File: src/rtl/setting_state.sv
// setting_state
// Writer side of the timer's MM:SS BCD setting bus. Raw push-button levels
// are synchronised and edge-detected, then used to move a digit cursor and
// to step the selected digit up or down within its legal BCD range, with
// hold-to-repeat on increment/decrement. A blink strobe lets the display
// highlight the cursor digit.
//
// Ports:
//   clk           system clock
//   reset         asynchronous, active-low reset
//   isSetting     high while the top-level FSM is in setting mode
//   btnSelect     raw level, advances the cursor
//   btnIncrement  raw level, +1 on the cursor digit
//   btnDecrement  raw level, -1 on the cursor digit
//   btnClear      raw level, zeroes all digits
//   setting0      seconds ones, BCD 0-9
//   setting1      seconds tens, BCD 0-5
//   setting2      minutes ones, BCD 0-9
//   setting3      minutes tens, BCD 0-9
//   cursor        index of the selected digit, 0-3
//   blink         blink strobe for the cursor digit
//   isNonZero     high when any setting digit is nonzero
module setting_state #(
    parameter int REPEAT_DELAY = 12500000,
    parameter int REPEAT_RATE  = 5000000,
    parameter int BLINK_CYCLES = 12500000
) (
    input  logic       clk,
    input  logic       reset,
    input  logic       isSetting,
    input  logic       btnSelect,
    input  logic       btnIncrement,
    input  logic       btnDecrement,
    input  logic       btnClear,
    output logic [3:0] setting0,
    output logic [3:0] setting1,
    output logic [3:0] setting2,
    output logic [3:0] setting3,
    output logic [1:0] cursor,
    output logic       blink,
    output logic       isNonZero
);

    localparam int RW = $clog2(REPEAT_DELAY + 1);
    localparam int BW = $clog2(BLINK_CYCLES + 1);

    // Button vector layout: bit0 select, bit1 increment, bit2 decrement, bit3 clear.
    logic [3:0]    rawBtn;
    logic [3:0]    sync0;
    logic [3:0]    sync1;
    logic [3:0]    prevBtn;
    logic [3:0]    pressPulse;

    logic [RW-1:0] repCnt [2];
    logic [1:0]    repeatHit;

    logic          selAct;
    logic          incAct;
    logic          decAct;
    logic          clrAct;

    logic [3:0]    digit [4];
    logic [3:0]    curDigit;
    logic [3:0]    maxDigit;
    logic [3:0]    incVal;
    logic [3:0]    decVal;

    logic [BW-1:0] blinkCnt;

    assign rawBtn     = {btnClear, btnDecrement, btnIncrement, btnSelect};
    assign pressPulse = sync1 & ~prevBtn;

    // Two-flop synchroniser per button followed by a previous-value flop,
    // so a press becomes a single-cycle pulse on the synchronised rising edge.
    always_ff @(posedge clk or negedge reset) begin
        if (!reset) begin
            sync0   <= '0;
            sync1   <= '0;
            prevBtn <= '0;
        end else begin
            sync0   <= rawBtn;
            sync1   <= sync0;
            prevBtn <= sync1;
        end
    end

    // A repeat step fires on the cycle the hold counter would reach
    // REPEAT_DELAY; the press pulse itself is the first step, so a pulse
    // cycle never also produces a repeat step.
    always_comb begin
        repeatHit = '0;
        for (int i = 0; i < 2; i++) begin
            repeatHit[i] = sync1[i+1] & isSetting & ~pressPulse[i+1] &
                           (repCnt[i] == RW'(REPEAT_DELAY - 1));
        end
    end

    // Hold counters for increment (index 0) and decrement (index 1). They
    // restart on a press, run while the synchronised button stays high in
    // setting mode, and reload after each repeat step so that the following
    // steps come every REPEAT_RATE cycles. Release or leaving setting mode
    // clears them so no stale step can be issued.
    always_ff @(posedge clk or negedge reset) begin
        if (!reset) begin
            for (int i = 0; i < 2; i++) begin
                repCnt[i] <= '0;
            end
        end else begin
            for (int i = 0; i < 2; i++) begin
                if (pressPulse[i+1]) begin
                    repCnt[i] <= '0;
                end else if (sync1[i+1] && isSetting) begin
                    if (repCnt[i] == RW'(REPEAT_DELAY - 1)) begin
                        repCnt[i] <= RW'(REPEAT_DELAY - REPEAT_RATE);
                    end else begin
                        repCnt[i] <= repCnt[i] + 1'b1;
                    end
                end else begin
                    repCnt[i] <= '0;
                end
            end
        end
    end

    // Actions only count in setting mode; outside it every button is ignored.
    assign selAct = pressPulse[0] & isSetting;
    assign incAct = (pressPulse[1] | repeatHit[0]) & isSetting;
    assign decAct = (pressPulse[2] | repeatHit[1]) & isSetting;
    assign clrAct = pressPulse[3] & isSetting;

    // Wrapped next values for the cursor digit; the seconds-tens digit
    // only spans 0-5, every other digit spans 0-9.
    always_comb begin
        curDigit = digit[cursor];
        maxDigit = (cursor == 2'd1) ? 4'd5 : 4'd9;
        incVal   = (curDigit == maxDigit) ? 4'd0 : curDigit + 4'd1;
        decVal   = (curDigit == 4'd0) ? maxDigit : curDigit - 4'd1;
    end

    // Digit and cursor registers. Clear beats select, select beats
    // increment/decrement, and simultaneous increment and decrement cancel.
    // Dropped lower-priority actions are simply lost.
    always_ff @(posedge clk or negedge reset) begin
        if (!reset) begin
            for (int i = 0; i < 4; i++) begin
                digit[i] <= 4'd0;
            end
            cursor <= 2'd0;
        end else if (clrAct) begin
            for (int i = 0; i < 4; i++) begin
                digit[i] <= 4'd0;
            end
        end else if (selAct) begin
            cursor <= cursor + 2'd1;
        end else if (incAct && !decAct) begin
            digit[cursor] <= incVal;
        end else if (decAct && !incAct) begin
            digit[cursor] <= decVal;
        end
    end

    // Blink strobe: free-running half-period counter in setting mode, forced
    // on by any edit so the digit being changed is visible at once, and held
    // off outside setting mode.
    always_ff @(posedge clk or negedge reset) begin
        if (!reset) begin
            blinkCnt <= '0;
            blink    <= 1'b0;
        end else if (!isSetting) begin
            blinkCnt <= '0;
            blink    <= 1'b0;
        end else if (selAct || incAct || decAct) begin
            blinkCnt <= '0;
            blink    <= 1'b1;
        end else if (blinkCnt == BW'(BLINK_CYCLES - 1)) begin
            blinkCnt <= '0;
            blink    <= ~blink;
        end else begin
            blinkCnt <= blinkCnt + 1'b1;
        end
    end

    assign setting0  = digit[0];
    assign setting1  = digit[1];
    assign setting2  = digit[2];
    assign setting3  = digit[3];
    assign isNonZero = |{setting3, setting2, setting1, setting0};

endmodule

File: config.mk
export PLATFORM = ihp-sg13g2
export DESIGN_NAME = setting_state
export DESIGN_NICKNAME = d
export VERILOG_FILES = /design/src/rtl/setting_state.sv
export SDC_FILE = /design/constraint.sdc
export NUM_CORES = 1
export LEC_CHECK = 0
export ABC_CLOCK_PERIOD_IN_PS = 4100
export BUFFER_PORTS_ARGS = -buffer_cell sg13g2_buf_2
export CELL_PAD_IN_SITES_DETAIL_PLACEMENT = 1
export CELL_PAD_IN_SITES_GLOBAL_PLACEMENT = 1
export CORE_ASPECT_RATIO = 1.1
export CORE_MARGIN = 24
export CORE_UTILIZATION = 45
export DETAILED_ROUTE_END_ITERATION = 8
export MAX_ROUTING_LAYER = Metal4
export PLACE_DENSITY_LB_ADDON = 0.2
export SETUP_SLACK_MARGIN = 0.02
export SLEW_MARGIN = 20
export SYNTH_ARGS = -nofsm -noshare
export SYNTH_HDL_FRONTEND = slang
export SYNTH_SLANG_ARGS = --single-unit
File: constraint.sdc
create_clock -name clk -period 4.1 [get_ports clk]
set_input_delay 0.205 -clock clk [delete_from_list [all_inputs] [get_ports clk]]
set_output_delay 0.205 -clock clk [all_outputs]
set_load 0.01 [all_outputs]
# Word level (Yosys, flattened, before mapping)
# Index checks and enable logic that the tools add are counted.
# op_classes
shift	0
n_reduce_logical	14
muxes	26
n_div	0
n_lt_le_gt_ge	2
bitwise	19
multipliers	0
add_sub_neg	6
n_eq_ne	7
# op_table
cell	count
24-bit 2-to-1 mux	9
24-bit by 1-bit adder with 24-bit output, second input constant	3
24-bit == test, second input constant	3
16-bit 2-to-1 mux	4
16-bit bitwise mux	2
4-bit 2-to-1 mux	6
16-bit OR reduction	1
1-bit bitwise AND	10
4-bit binary-select mux with 2-bit select	1
4-bit demux with 2-bit select	1
1-bit logical AND	5
4-bit by 1-bit adder with 4-bit output, second input constant	1
4-bit bitwise AND	1
4-bit == test	1
4-bit zero test	1
1-bit inverter	4
4-bit inverter	1
2-bit AND reduction	2
4-bit by 1-bit subtractor with 4-bit output, second input constant	1
3-bit greater-or-equal comparator, second input constant	1
3-bit by 1-bit < comparator with 1-bit output, second input constant	1
1-bit 2-to-1 mux	3
3-bit by 1-bit inequality test with 1-bit output, second input constant	1
2-bit inverter with 3-bit output	1
other kinds (7)	10
# totals
regBits	103
out_inout_bits	20
mem_bits_rw	0
latch_bits	0
in_bits	7
wordCells	86
memories	0
mem_bits_ro	0

# Logic depth before layout (Yosys ltp)
# Gate-level depths: netlist of run 1.
# logic_depth
depth_word	13
ltp_mapped	12
depth_no_buf	7

# Worst setup path after synthesis of run 1
# Ideal clock, no wire load.
# synth_path
path_kind	reg2reg
from	register repCnt[0] in the netlist's numbering
to	register repCnt[21] in the netlist's numbering
stages_incl_launch_ff	10
slack_ns	2.492
n_path_buf	2
setup_ns	0.120
arrival_ns	1.488
cell_sequence	dfrbpq_1 > buf_8 > and4_1 > and4_1 > buf_8 > nand4_1 > nor4_2 > nand4_1 > xnor2_1 > nor2_2
# synth_via
elab_chain_cells	4
word_cells_on_any_way	5
cone_classes	1 x add/sub; 1 x eq/ne; 3 x mux
# synth_lines
item	line	text
from (decl)	54	logic [RW-1:0] repCnt [2];
from (signal, indexed assignment)	114	repCnt[i] <= RW'(REPEAT_DELAY - REPEAT_RATE);
from (signal, indexed assignment)	116	repCnt[i] <= repCnt[i] + 1'b1;
24-bit by 1-bit adder with 24-bit output / 24-bit == test (equally long branches)	116, 113	
24-bit 2-to-1 mux (*)	113	if (repCnt[i] == RW'(REPEAT_DELAY - 1)) begin
24-bit 2-to-1 mux (*)	112	end else if (sync1[i+1] && isSetting) begin
24-bit 2-to-1 mux (*)	110	if (pressPulse[i+1]) begin
# Every way passes the cells marked *; elsewhere a longest branch is shown, timed or not.
# A chain may end at the register's enable or synchronous reset.

# Final worst setup path of run 1
# layout_path
from	register repCnt[33] in the netlist's numbering
to	register digit, in the netlist setting2[2]
# layout_via
elab_chain_cells	8
word_cells_on_any_way	12
cone_classes	1 x eq/ne; 3 x mux; 3 x bitwise; 5 x reduce/logical
# layout_lines
item	line	text
24-bit == test (*)	94	(repCnt[i] == RW'(REPEAT_DELAY - 1));
1-bit bitwise AND (*)	93	repeatHit[i] = sync1[i+1] & isSetting & ~pressPulse[i+1] &
1-bit bitwise OR (*)	127	assign incAct = (pressPulse[1] | repeatHit[0]) & isSetting;
1-bit bitwise AND (*)	127	
1-bit logical AND / 1-bit zero test (equally long branches)	155, 157	
16-bit 2-to-1 mux / 1-bit logical AND (equally long branches)	155, 157	
16-bit 2-to-1 mux / 3-bit nonzero test (equally long branches)	-	
16-bit 2-to-1 mux / 2-bit AND reduction (equally long branches)	-	
to (signal, indexed assignment)	156	digit[cursor] <= incVal;
to (signal, indexed assignment)	158	digit[cursor] <= decVal;
to (decl)	62	logic [3:0] digit [4];
# Every way passes the cells marked *; elsewhere a longest branch is shown, timed or not. The select of a mux whose other input is x is not followed.

==> results.txt, run 1 <==
----------------------------------------------------
[Outcome]
  Status ... complete, but fails checks
  Failing checks ... max-fanout violations

[Power and ir drop]
  Cell Pwr Density ... 279 nW/um2
  Peak supply drop ... 5.30 mV
  LEAKAGE ... 624 nW

[Yosys]
  Top cell type's share of synthesized area ... 53.5%
  Synthesized net count ... 521
  Count of unique library cells instantiated by Yosys ... 30
  Ranking of synthesized cells by instance count ... dfrbpq_1 (103), nor2_1 (80), xor2_1 (37)
  Post-Synthesis Mean Instance Area ... 18.4 um2
  Netlist Area Pre-Place ... 9440 um2
  Flip-flop cell with the highest count after synthesis ... dfrbpq_1
  Cell types occupying the most area after synthesis ... dfrbpq_1 (53%), nor2_1 (6.2%), xor2_1 (5.7%), xnor2_1 (5.4%), mux2_1 (3.7%)
  Flip-flop and latch count after synthesis ... 103
  Sequential element share of the synthesized area ... 53.5%
  Most repeated cell in the gate-level netlist after synthesis ... dfrbpq_1
  Synthesized instance count ... 514
  Post-synth top area cell ... dfrbpq_1
  Yosys warning total ... 1

[Setup path]
  Data arrival at the endpoint of the critical path ... 2300 ps
  Maximum cell stage delay along the critical path ... 500 ps
  Element type at the critical path end ... register
  Kind of critical path ... reg2reg
  Worst reg2reg path depth ... 7
  Cell-by-cell listing of the critical path ... nor4_1 > nand4_1 > or4_1 > a221oi_1 > o21ai_1 > mux2_1 > and2_1
  Endpoint of the worst register-to-register path ... setting2[2]$_DFFE_PN0P_
  Kind of cell with the highest combined delay on the critical path ... compound AO/OA/AOI/OAI gates
  Number of buffers and inverters on the critical path ... 0
  Reg2Reg Launch Point ... repCnt[33]$_DFF_PN0_
  Minimum setup slack among reg-to-reg paths ... 1980 ps
  Highest fanout seen on the critical path ... 7
  Cell type of the slowest stage on the worst timing path ... a221oi_1
  Type of element launching the critical path ... register
  Required time worst endpoint ... 4280 ps

[Place]
  Detailed Place HPWL ... 11,300 um
  Weighted congestion at the end of routability-driven global placement ... 0.571
  Port Buffer Count ... 26
  Setup slack after placement ... 2040 ps

[Timing]
  Setup TNS Final ... 0 ps
  Tightest slew margin relative to the limit ... 76.4%
  Final Setup Violations ... 0
  Max-slew violation count ... 0
  Maximum clock frequency ... 471 MHz
  Hold Vio Cnt, Final ... 0
  Maximum clock skew at final layout ... 7.54 ps
  Min cycle time layout ... 2120 ps
  Tightest Pin Transition ... 592 ps
  Pins over their fanout limit ... 1
  Setup slack after layout ... 1980 ps
  Share of the clock period used by the worst path ... 51.8%
  Unrepaired setup endpoints after global routing ... no

[Routing]
  Drt via density ... 6.30
  Via count ... 3,582
  Routed length on Metal2 ... 8730 um
  Starting DRT DRC Count ... 150
  Total Routed Length ... 15,100 um
  Detailed-route wire length per cell ... 26.6 um
  Amount of wire on Metal4 after detailed routing ... 67 um
  1st-pass router iterations ... 4
  Length of routed Metal3 wiring ... 6340 um
  DRC violation count after routing ... 0
  Final antenna-violating net count ... 0

[Floorplanning]
  Die height ... 200 um
  Initial standard-cell utilization of the core ... 46.5%
  Ports placed on the boundary ... 27
  Full die area ... 37,200 um2
  Die Span X ... 186 um
  Core ar. ... 20,300 um2
  Tap Count ... 0
  Cell Rows ... 39

[Global route]
  Initial antenna violation count ... 0
  Global-route wire length before repair ... 25,100 um
  Maximum number of pins on one net before global-route repair ... 17
  Residual overflow from global routing ... 0
  Vias in the first global route ... 3,942
  Overall global routing resource usage ... 8.02%

[Clock tree]
  H-Tree Level Count ... 4
  Resized Gates After CTS ... 0
  Number of buffers created by CTS ... 17
  Clock latency reported for the late side of the worst-skew pair ... 300 ps
  Maximum clock path buffer count ... 2
  Clock transition at the registers of the reported paths ... 30 ps
  TritonCTS clock tree ... built
  CTS Sinks ... 103
  Clock root cell ... buf_8

[Job]
  Max_cap viols ... 0

[Min path]
  Worst hold-check path type ... in2async

[Layout]
  Final cell utilization of the core ... 51.6%
  Synthesis-to-finish area growth ... 11.0%
  Final nets ... 569
  Diode insertion count for antenna repair ... 0
  Ratio of cells with drive above 1 in the final layout ... 8.26%
  Number of inserted filler cells in the final layout ... 1,269

----------------------------------------------------
-- registers in the layout (all words and copies together) (netlist names) --
signal    count
blink         1
blinkCnt     24
cursor        2
prevBtn       4
repCnt       48
setting0      4
setting1      4
setting2      4
setting3      4
sync0         4
sync1         4
-- layout by cell type (no fill, tap or decap), drive strengths merged, types with 18 or more instances in the layout --
master	count
buf	69
mux2	19
xnor2	35
nand3	20
and2	26
inv	29
dfrbpq	103
nor2	81
nand4	18
nand2	29
xor2	37
-- worst max path at each step --
stage | from | to | slack, ps | depth (start not counted)
after floorplan | repCnt[0]$_DFF_PN0_ | repCnt[21]$_DFF_PN0_ | 2490 | 9
after global placement | repCnt[42]$_DFF_PN0_ | setting1[2]$_DFFE_PN0P_ | 2110 | 7
after detailed placement | repCnt[42]$_DFF_PN0_ | setting2[2]$_DFFE_PN0P_ | 2040 | 7
after CTS | repCnt[33]$_DFF_PN0_ | setting2[2]$_DFFE_PN0P_ | 1960 | 7
after global routing | repCnt[33]$_DFF_PN0_ | setting2[2]$_DFFE_PN0P_ | 1770 | 7
final | repCnt[33]$_DFF_PN0_ | setting2[2]$_DFFE_PN0P_ | 1980 | 7
-- area by class of cell --
cell class                 instances  area, um2  area share, %
sequential                       103       5050           48.2
clock buffer                      17        749           7.15
inverter                          20        109           1.04
timing repair buffer              56        490           4.68
clock inverter                     9       49.0          0.468
multi-input combinational        364       4040           38.5
-- per-stage QoR --
step / cell area, um2 / hold slack [ps] / total power, mW / instances
4_1_cts: 10500 / 105 / 2.95 / 569
3_3_place_gp: 9610 / 187 / 2.05 / 539
6_report: 10500 / 115 / 2.93 / 569
3_5_place_dp: 9610 / 186 / 2.06 / 539
5_1_grt: 10500 / 102 / 3.04 / 569
2_1_floorplan: 9440 / 184 / 1.88 / 514
-- worst register-to-register path: stages, from the launching register on --
cell	delay, ps
dfrbpq_1	210
nor4_1	190
nand4_1	220
or4_1	240
a221oi_1	500
o21ai_1	350
mux2_1	210
and2_1	90
-- metal layers --
metal,part of all wire (%),GRT usage [%],vias to the layer above
Metal5,0,-,-
Metal4,0.44,0,0
Metal3,42,8.82,22
Metal2,58,15.0,1646
Metal1,-,-,1914
-- repair_timing --
item                                   CTS  global route
hold buffers                             4             0
setup buffers                            0             0
endpoints found under the hold margin    4             0
-- logic make-up after synthesis --
group | share of synthesized area (%)
xor+xnor | 11.1
compound gates | 3.44
simple gates | 22.6
mux | 5.67
flops | 53.5
buf+inv | 3.79
-- power by group --
group          internal [mW]  switching, mW
clock                  0.590          0.291
combinational          0.265          0.239
sequential              1.47         0.0751
No activity file was read; power rests on OpenSTA's default activity.
==> inputs of run 2 (changes only) <==
--- a/config.mk
+++ b/config.mk
@@ -5,13 +5,14 @@
 export SDC_FILE = /design/constraint.sdc
 export NUM_CORES = 1
 export LEC_CHECK = 0
-export ABC_CLOCK_PERIOD_IN_PS = 4100
+export ABC_AREA = 1
+export ABC_CLOCK_PERIOD_IN_PS = 1950
 export BUFFER_PORTS_ARGS = -buffer_cell sg13g2_buf_2
 export CELL_PAD_IN_SITES_DETAIL_PLACEMENT = 1
 export CELL_PAD_IN_SITES_GLOBAL_PLACEMENT = 1
 export CORE_ASPECT_RATIO = 1.1
 export CORE_MARGIN = 24
-export CORE_UTILIZATION = 45
+export CORE_UTILIZATION = 43
 export DETAILED_ROUTE_END_ITERATION = 8
 export MAX_ROUTING_LAYER = Metal4
 export PLACE_DENSITY_LB_ADDON = 0.2
==> constraint.sdc (replaced) <==
create_clock -name clk -period 1.95 [get_ports clk]
set_input_delay 0.0975 -clock clk [delete_from_list [all_inputs] [get_ports clk]]
set_output_delay 0.0975 -clock clk [all_outputs]
set_load 0.01 [all_outputs]
==> run 2 against run 1 <==
- the flow still finishes with violations (max-fanout violations)
- clock skew rose by 1.7 ps
- worst hold slack got worse by 73 ps
- total power increased by 100%
- clock power up 110%
- design area increased by 2.1%
- synthesized cell count grew 18%
- clock-buffer cell count unchanged
- die area up 1.7%
- register-to-register slack got worse by 1800 ps
- sequential power is 110% higher
- largest power group unchanged
==> results.txt, run 2 <==
----------------------------------------------------
[Timing]
  Hold Vio Cnt, Final ... 0 (unchanged)
  Min cycle time layout ... 1770 ps (-352 ps)
  Maximum clock frequency ... 564 MHz (+20%)
  Post-Route Hold Slack ... 42.4 ps (-72.8 ps)
  Pins over their fanout limit ... 1 (unchanged)
  Max-slew violation count ... 0 (unchanged)
  Share of the clock period used by the worst path ... 90.8% (+39 points)
  Setup slack after layout ... 178 ps (-1800 ps)
  Tightest Pin Transition ... 305 ps (-287 ps)
  Maximum clock skew at final layout ... 9.19 ps (+1.65 ps)
  Tightest slew margin relative to the limit ... 87.8% (+11 points)
  Final Setup Violations ... 0 (unchanged)

[Clock tree]
  Clock root cell ... buf_8
  H-Tree Level Count ... 4 (unchanged)
  TritonCTS clock tree ... built
  Clock transition at the registers of the reported paths ... 30 ps (about the same)
  Clock latency reported for the late side of the worst-skew pair ... 300 ps (about the same)
  CTS Sinks ... 103 (unchanged)
  Maximum clock path buffer count ... 2 (unchanged)
  Number of buffers created by CTS ... 17 (unchanged)

[Floorplanning]
  Full die area ... 37,800 um2 (+1.7%)
  Cell Rows ... 39 (unchanged)
  Tap Count ... 0 (unchanged)
  Die height ... 202 um (+0.86%)
  Core ar. ... 20,500 um2 (+1.0%)
  Ports placed on the boundary ... 27 (unchanged)
  Initial standard-cell utilization of the core ... 45.0% (-1.5 points)
  Die Span X ... 188 um (+0.84%)

[Layout]
  Number of inserted filler cells in the final layout ... 1,399 (+10%)
  Commonest non-fill, non-tap cell in the layout ... inv_1
  Diode insertion count for antenna repair ... 0 (unchanged)
  Registers with the highest flip-flop counts ... repCnt x48, blinkCnt x24
  Ratio of cells with drive above 1 in the final layout ... 9.76% (+1.5 points)
  Final nets ... 707 (+24%)
  Commonest non-fill, non-tap cells in the layout ... inv_1 (104), dfrbpq_1 (103), nand2_1 (84), nor2_1 (76), nor3_1 (53)
  Total non-filler cell area in the finished layout ... 10,700 um2 (+2.1%)
  Synthesis-to-finish area growth ... 16.0%
  Top register by number of flip-flops ... repCnt
  Flip-flop count of the largest register after layout ... 48 (unchanged)

[Yosys]
  Count of unique library cells instantiated by Yosys ... 26 (-13%)
  Sequential element share of the synthesized area ... 54.7% (+1.2 points)
  Flip-flop and latch count after synthesis ... 103 (unchanged)
  Synthesized instance count ... 608 (+18%)
  Most repeated cell in the gate-level netlist after synthesis ... dfrbpq_1
  Top cell type's share of synthesized area ... 54.7% (+1.2 points)
  Ranking of synthesized cells by instance count ... dfrbpq_1 (103), inv_1 (95), nand2_1 (87)
  Yosys warning total ... 1 (unchanged)
  Post-synth top area cell ... dfrbpq_1
  Post-Synthesis Mean Instance Area ... 15.2 um2 (-17%)
  Flip-flop cell with the highest count after synthesis ... dfrbpq_1
  Netlist Area Pre-Place ... 9220 um2 (-2.3%)
  Cell types occupying the most area after synthesis ... dfrbpq_1 (55%), nand2_1 (6.8%), nor2_1 (6.1%), inv_1 (5.6%), nor3_1 (5.3%)
  Synthesized net count ... 615 (+18%)

[Global route]
  Overall global routing resource usage ... 8.76% (+0.74 points)
  Vias in the first global route ... 4,580 (+16%)
  Global-route wire length before repair ... 28,800 um (+15%)
  Residual overflow from global routing ... 0 (unchanged)
  Initial antenna violation count ... 0 (unchanged)
  Maximum number of pins on one net before global-route repair ... 17 (unchanged)

[Routing]
  Detailed-route wire length per cell ... 24.9 um (-6.3%)
  Final antenna-violating net count ... 0 (unchanged)
  DRC violation count after routing ... 0 (unchanged)
  1st-pass router iterations ... 4 (unchanged)
  Via count ... 4,359 (+22%)
  Drt via density ... 6.17 (-2.1%)
  Starting DRT DRC Count ... 182 (+21%)
  Total Routed Length ... 17,600 um (+16%)

[Place]
  Weighted congestion at the end of routability-driven global placement ... 0.617 (+7.9%)
  Area after DPL ... 9680 um2 (+0.70%)
  Setup slack after placement ... 43.8 ps (-2000 ps)
  Detailed Place HPWL ... 13,100 um (+15%)
  Port Buffer Count ... 26 (unchanged)

[Setup path]
  Kind of critical path ... reg2reg
  Data arrival at the endpoint of the critical path ... 1950 ps (-350 ps)
  Required time worst endpoint ... 2130 ps (-2150 ps)
  Element type at the critical path end ... register
  Type of element launching the critical path ... register
  Highest fanout seen on the critical path ... 5 (-2)

[Outcome]
  Status ... complete, but fails checks
  Failing checks ... max-fanout violations

[Job]
  Max_cap viols ... 0 (unchanged)

[Min path]
  Worst hold-check path type ... in2reg

[Power and ir drop]
  Peak supply drop ... 6.40 mV (+21%)
  LEAKAGE ... 595 nW (-4.6%)
  Cell Pwr Density ... 547 nW/um2 (+96%)

----------------------------------------------------
==> run 2: stage by stage <==
step	TNS [ps]	cells	utilization (%)	power, mW
2_1_floorplan	0	608	-	3.64
3_3_place_gp	0	662	47.2	3.98
3_5_place_dp	0	662	47.2	4.00
4_1_cts	0	693	51.4	5.89
5_1_grt	-52.6	707	52.1	6.09
6_report	0	707	52.1	5.85
==> run 2: logic make-up (layout without fill, tap and decap cells) <==
| group | after synthesis | in the layout | share of synthesized area (%) |
|---|---|---|---|
| xor+xnor | 12 | 12 | 1.89 |
| flops | 103 | 103 | 54.7 |
| compound gates | 48 | 48 | 4.90 |
| simple gates | 341 | 341 | 32.2 |
| buf+inv | 104 | 203 | 6.33 |
==> run 2: report_power, final <==
group	switching, mW	total, mW	internal (mW)
clock	0.620	1.86	1.24
sequential	0.112	3.19	3.07
combinational	0.501	0.802	0.301
total	1.23	5.85	4.62
==> run 2: path summary, 6_finish.rpt <==
| path | start | depth (start not counted) | slack [ps] | endpoint |
|---|---|---|---|---|
| worst max register to register | repCnt[0]$_DFF_PN0_ | 11 | 180 | repCnt[20]$_DFF_PN0_ |
| worst min register to register | sync0[1]$_DFF_PN0_ | 0 | 190 | sync1[1]$_DFF_PN0_ |
| min in group asynchronous | reset | 1 | 50 | setting2[2]$_DFFE_PN0P_ |
| max in group asynchronous | reset | 4 | 1310 | repCnt[41]$_DFF_PN0_ |
| worst min-delay path | isSetting | 3 | 40 | blink$_DFFE_PN0P_ |
| worst max-delay path | repCnt[0]$_DFF_PN0_ | 11 | 180 | repCnt[20]$_DFF_PN0_ |
==> run 2: cell type report <==
| class | instances | area, um2 | share of cell area [%] |
|---|---|---|---|
| Timing Repair Buffer | 82 | 708 | 6.61 |
| Clock buffer | 17 | 749 | 7.00 |
| Inverter | 95 | 517 | 4.83 |
| Clock inverter | 9 | 49.0 | 0.458 |
| Multi-Input combinational cell | 401 | 3630 | 33.9 |
| Sequential cell | 103 | 5050 | 47.2 |
==> run 2: timing repair <==
item,4_1_cts,5_1_grt
setup endpoints to repair,1,28
pin swaps,1,9
setup buffers,1,14
hold buffers,4,0
gates resized for setup,0,7
hold endpoints to repair,4,0
==> run 2: worst max-delay path, cell delays in order (launching register included) <==
cell	delay, ps
dfrbpq_1	200
nand2_2	80
nor3_2	90
nand4_1	160
nor3_2	180
nand4_1	180
nor3_2	150
nand3_1	210
nor3_2	180
nand3_1	140
nand2_1	60
nor2_1	40
==> run 2: layer usage <==
metal   part of all wire, %  GRT usage [%]  wire length (um)  up-vias
Metal4                  1.7         0.0921               304        0
Metal1                    -              -                 -     2289
Metal5                    0              -                 0        -
Metal3                   41           9.31              7260       57
Metal2                   57           16.7             10100     2013
==> inputs of run 3 (changes only) <==
--- a/config.mk
+++ b/config.mk
@@ -14,6 +14,7 @@
 export CORE_MARGIN = 24
 export CORE_UTILIZATION = 43
 export DETAILED_ROUTE_END_ITERATION = 8
+export HOLD_SLACK_MARGIN = 0.15
 export MAX_ROUTING_LAYER = Metal4
 export PLACE_DENSITY_LB_ADDON = 0.2
 export SETUP_SLACK_MARGIN = 0.02
==> run 3 against run 2 <==
- the flow still finishes with violations (max-fanout violations)
- die area unchanged
- flip-flop and latch count unchanged
- non-clock buffer count up 2
- design area up 0.31%
- sequential power about the same
- critical endpoint unchanged
- highest routed layer unchanged
==> results.txt, run 3 (synthesized netlist as in run 2, its figures left out) <==
----------------------------------------------------
[Power and ir drop]
  LEAKAGE ... 594 nW (-0.20%)
  Total internal power ... 4.62 mW (about the same)
  Share of power burned in combinational logic ... 13.8% (about the same)
  Fraction of power consumed by sequential logic ... 54.4% (about the same)
  Switching power total ... 1.23 mW (+0.10%)
  Sw frac ... 21.1% (about the same)
  Cell Pwr Density ... 546 nW/um2 (-0.25%)
  Part of the power in the clock network ... 31.8% (about the same)
  Peak supply drop ... 6.36 mV (-0.52%)

[Setup path]
  Required time worst endpoint ... 2130 ps (about the same)
  Cell type of the slowest stage on the worst timing path ... nand3_1
  Cell-by-cell listing of the critical path ... nand2_2 > nor3_2 > nand4_1 > nor3_2 > nand4_1 > nor3_2 > nand3_1 > nor3_2 > nand3_1 > nand2_1 > nor2_1
  Highest fanout seen on the critical path ... 5 (unchanged)
  Data arrival at the endpoint of the critical path ... 1950 ps (about the same)
  Number of buffers and inverters on the critical path ... 0 (unchanged)
  Type of element launching the critical path ... register
  Element type at the critical path end ... register
  Kind of critical path ... reg2reg
  Maximum cell stage delay along the critical path ... 210 ps (about the same)
  Kind of cell with the highest combined delay on the critical path ... simple AND/OR/NAND/NOR gates
  Most numerous cell on the critical path ... nor3_2

[Clock tree]
  Clock latency reported for the late side of the worst-skew pair ... 300 ps (about the same)
  TritonCTS clock tree ... built
  H-Tree Level Count ... 4 (unchanged)
  Number of buffers created by CTS ... 17 (unchanged)
  Clock transition at the registers of the reported paths ... 30 ps (about the same)
  CTS Sinks ... 103 (unchanged)
  Maximum clock path buffer count ... 2 (unchanged)
  Clock root cell ... buf_8

[Timing]
  Min cycle time layout ... 1770 ps (+2.40 ps)
  Maximum clock frequency ... 564 MHz (-0.13%)
  Share of the clock period used by the worst path ... 91.0% (+0.12 points)
  Pins over their fanout limit ... 1 (unchanged)
  Maximum clock skew at final layout ... 9.44 ps (+0.248 ps)
  Final Setup Violations ... 0 (unchanged)
  Max-slew violation count ... 0 (unchanged)
  Hold Vio Cnt, Final ... 0 (unchanged)
  Tightest slew margin relative to the limit ... 87.8% (about the same)
  Tightest Pin Transition ... 307 ps (+1.39 ps)
  Post-Route Hold Slack ... 191 ps (+148 ps)

[Layout]
  Number of inserted filler cells in the final layout ... 1,396 (-0.21%)
  Diode insertion count for antenna repair ... 0 (unchanged)
  Registers with the highest flip-flop counts ... repCnt x48, blinkCnt x24
  Flip-flop count of the largest register after layout ... 48 (unchanged)
  Final cell utilization of the core ... 52.3% (+0.16 points)
  Number of non-filler instances in the completed layout ... 709 (+0.28%)
  Top register by number of flip-flops ... repCnt
  Commonest non-fill, non-tap cells in the layout ... inv_1 (104), dfrbpq_1 (103), nand2_1 (84), nor2_1 (76), nor3_1 (53)
  Final nets ... 709 (+0.28%)
  Commonest non-fill, non-tap cell in the layout ... inv_1
  Ratio of cells with drive above 1 in the final layout ... 9.73% (-0.028 points)
  Synthesis-to-finish area growth ... 16.3%

[Floorplanning]
  Die height ... 202 um (unchanged)
  Tap Count ... 0 (unchanged)
  Ports placed on the boundary ... 27 (unchanged)
  Die Span X ... 188 um (unchanged)
  Core ar. ... 20,500 um2 (unchanged)
  Full die area ... 37,800 um2 (unchanged)
  Initial standard-cell utilization of the core ... 45.0% (unchanged)
  Cell Rows ... 39 (unchanged)

[Place]
  Detailed Place HPWL ... 13,100 um (unchanged)
  Weighted congestion at the end of routability-driven global placement ... 0.617 (unchanged)
  Port Buffer Count ... 26 (unchanged)
  Number of cells after detailed placement ... 662 (unchanged)

[Global route]
  Global-route wire length before repair ... 28,900 um (+0.15%)
  Maximum number of pins on one net before global-route repair ... 17 (unchanged)
  Overall global routing resource usage ... 8.78% (+0.014 points)
  Initial antenna violation count ... 0 (unchanged)
  Residual overflow from global routing ... 0 (unchanged)
  Vias in the first global route ... 4,589 (+0.20%)

[Routing]
  Final antenna-violating net count ... 0 (unchanged)
  Drt via density ... 6.15 (-0.28%)
  Via count ... 4,359 (unchanged)
  Amount of wire on Metal4 after detailed routing ... 400 um (+32%)
  1st-pass router iterations ... 4 (unchanged)
  Total Routed Length ... 17,700 um (+0.28%)
  Routed length on Metal2 ... 10,100 um (unchanged)
  Starting DRT DRC Count ... 208 (+14%)
  Top routing layer used ... Metal4
  Length of routed Metal3 wiring ... 7210 um (-0.65%)
  Detailed-route wire length per cell ... 24.9 um (about the same)
  DRC violation count after routing ... 0 (unchanged)

[Outcome]
  Failing checks ... max-fanout violations
  Status ... complete, but fails checks

[Job]
  Max_cap viols ... 0 (unchanged)

[Min path]
  Worst hold-check path type ... reg2reg

----------------------------------------------------
[run 3: metal layers]
layer / global-route usage, % / vias to the layer above
Metal1: - / 2292
Metal2: 16.8 / 1993
Metal3: 9.31 / 74
Metal4: 0.0921 / 0
Metal5: - / -
[run 3: layout make-up]
| cell class | instances | area, um2 | area share (%) |
|---|---|---|---|
| multi-input cells | 401 | 3630 | 33.8 |
| inverters | 95 | 517 | 4.82 |
| repair buffers | 84 | 740 | 6.90 |
| clock buffers | 17 | 749 | 6.98 |
| clock inverters | 9 | 49.0 | 0.456 |
| flip-flops and latches | 103 | 5050 | 47.0 |
[run 3: repair_timing]
item | in CTS | in global routing
setup endpoints to repair | 1 | 28
hold buffers | 6 | 0
resized for setup | 0 | 7
setup buffers | 1 | 14
pin swaps | 1 | 9
hold endpoints to repair | 12 | 0
[run 3: metrics by stage]
step	setup WS, ps	TNS (ps)	power (mW)	instance area [um2]
6_report	176	0	5.85	10700
2_1_floorplan	308	0	3.64	9220
4_1_cts	37.6	0	5.89	10600
5_1_grt	-44.2	-52.6	6.09	10700
3_5_place_dp	43.8	0	4.00	9680
3_3_place_gp	185	0	3.98	9680
[run 3: power by group through the flow]
stage / clock [mW] / combinational (mW) / sequential [mW]
floorplan: 0 / 0.430 / 3.21
global placement: 0 / 0.769 / 3.21
detailed placement: 0 / 0.788 / 3.21
CTS: 1.90 / 0.800 / 3.19
global route: 1.98 / 0.903 / 3.20
finish: 1.86 / 0.805 / 3.19
[run 3: final timing paths]
kind,from,to,slack (ps),cells after the start
worst min-delay path,sync0[1]$_DFF_PN0_,sync1[1]$_DFF_PN0_,190,0
worst max-delay path,repCnt[0]$_DFF_PN0_,repCnt[20]$_DFF_PN0_,180,11
min in group asynchronous,reset,setting2[2]$_DFFE_PN0P_,410,2
worst max register to register,repCnt[0]$_DFF_PN0_,repCnt[20]$_DFF_PN0_,180,11
max in group asynchronous,reset,repCnt[34]$_DFF_PN0_,940,5
worst min register to register,sync0[1]$_DFF_PN0_,sync1[1]$_DFF_PN0_,190,0
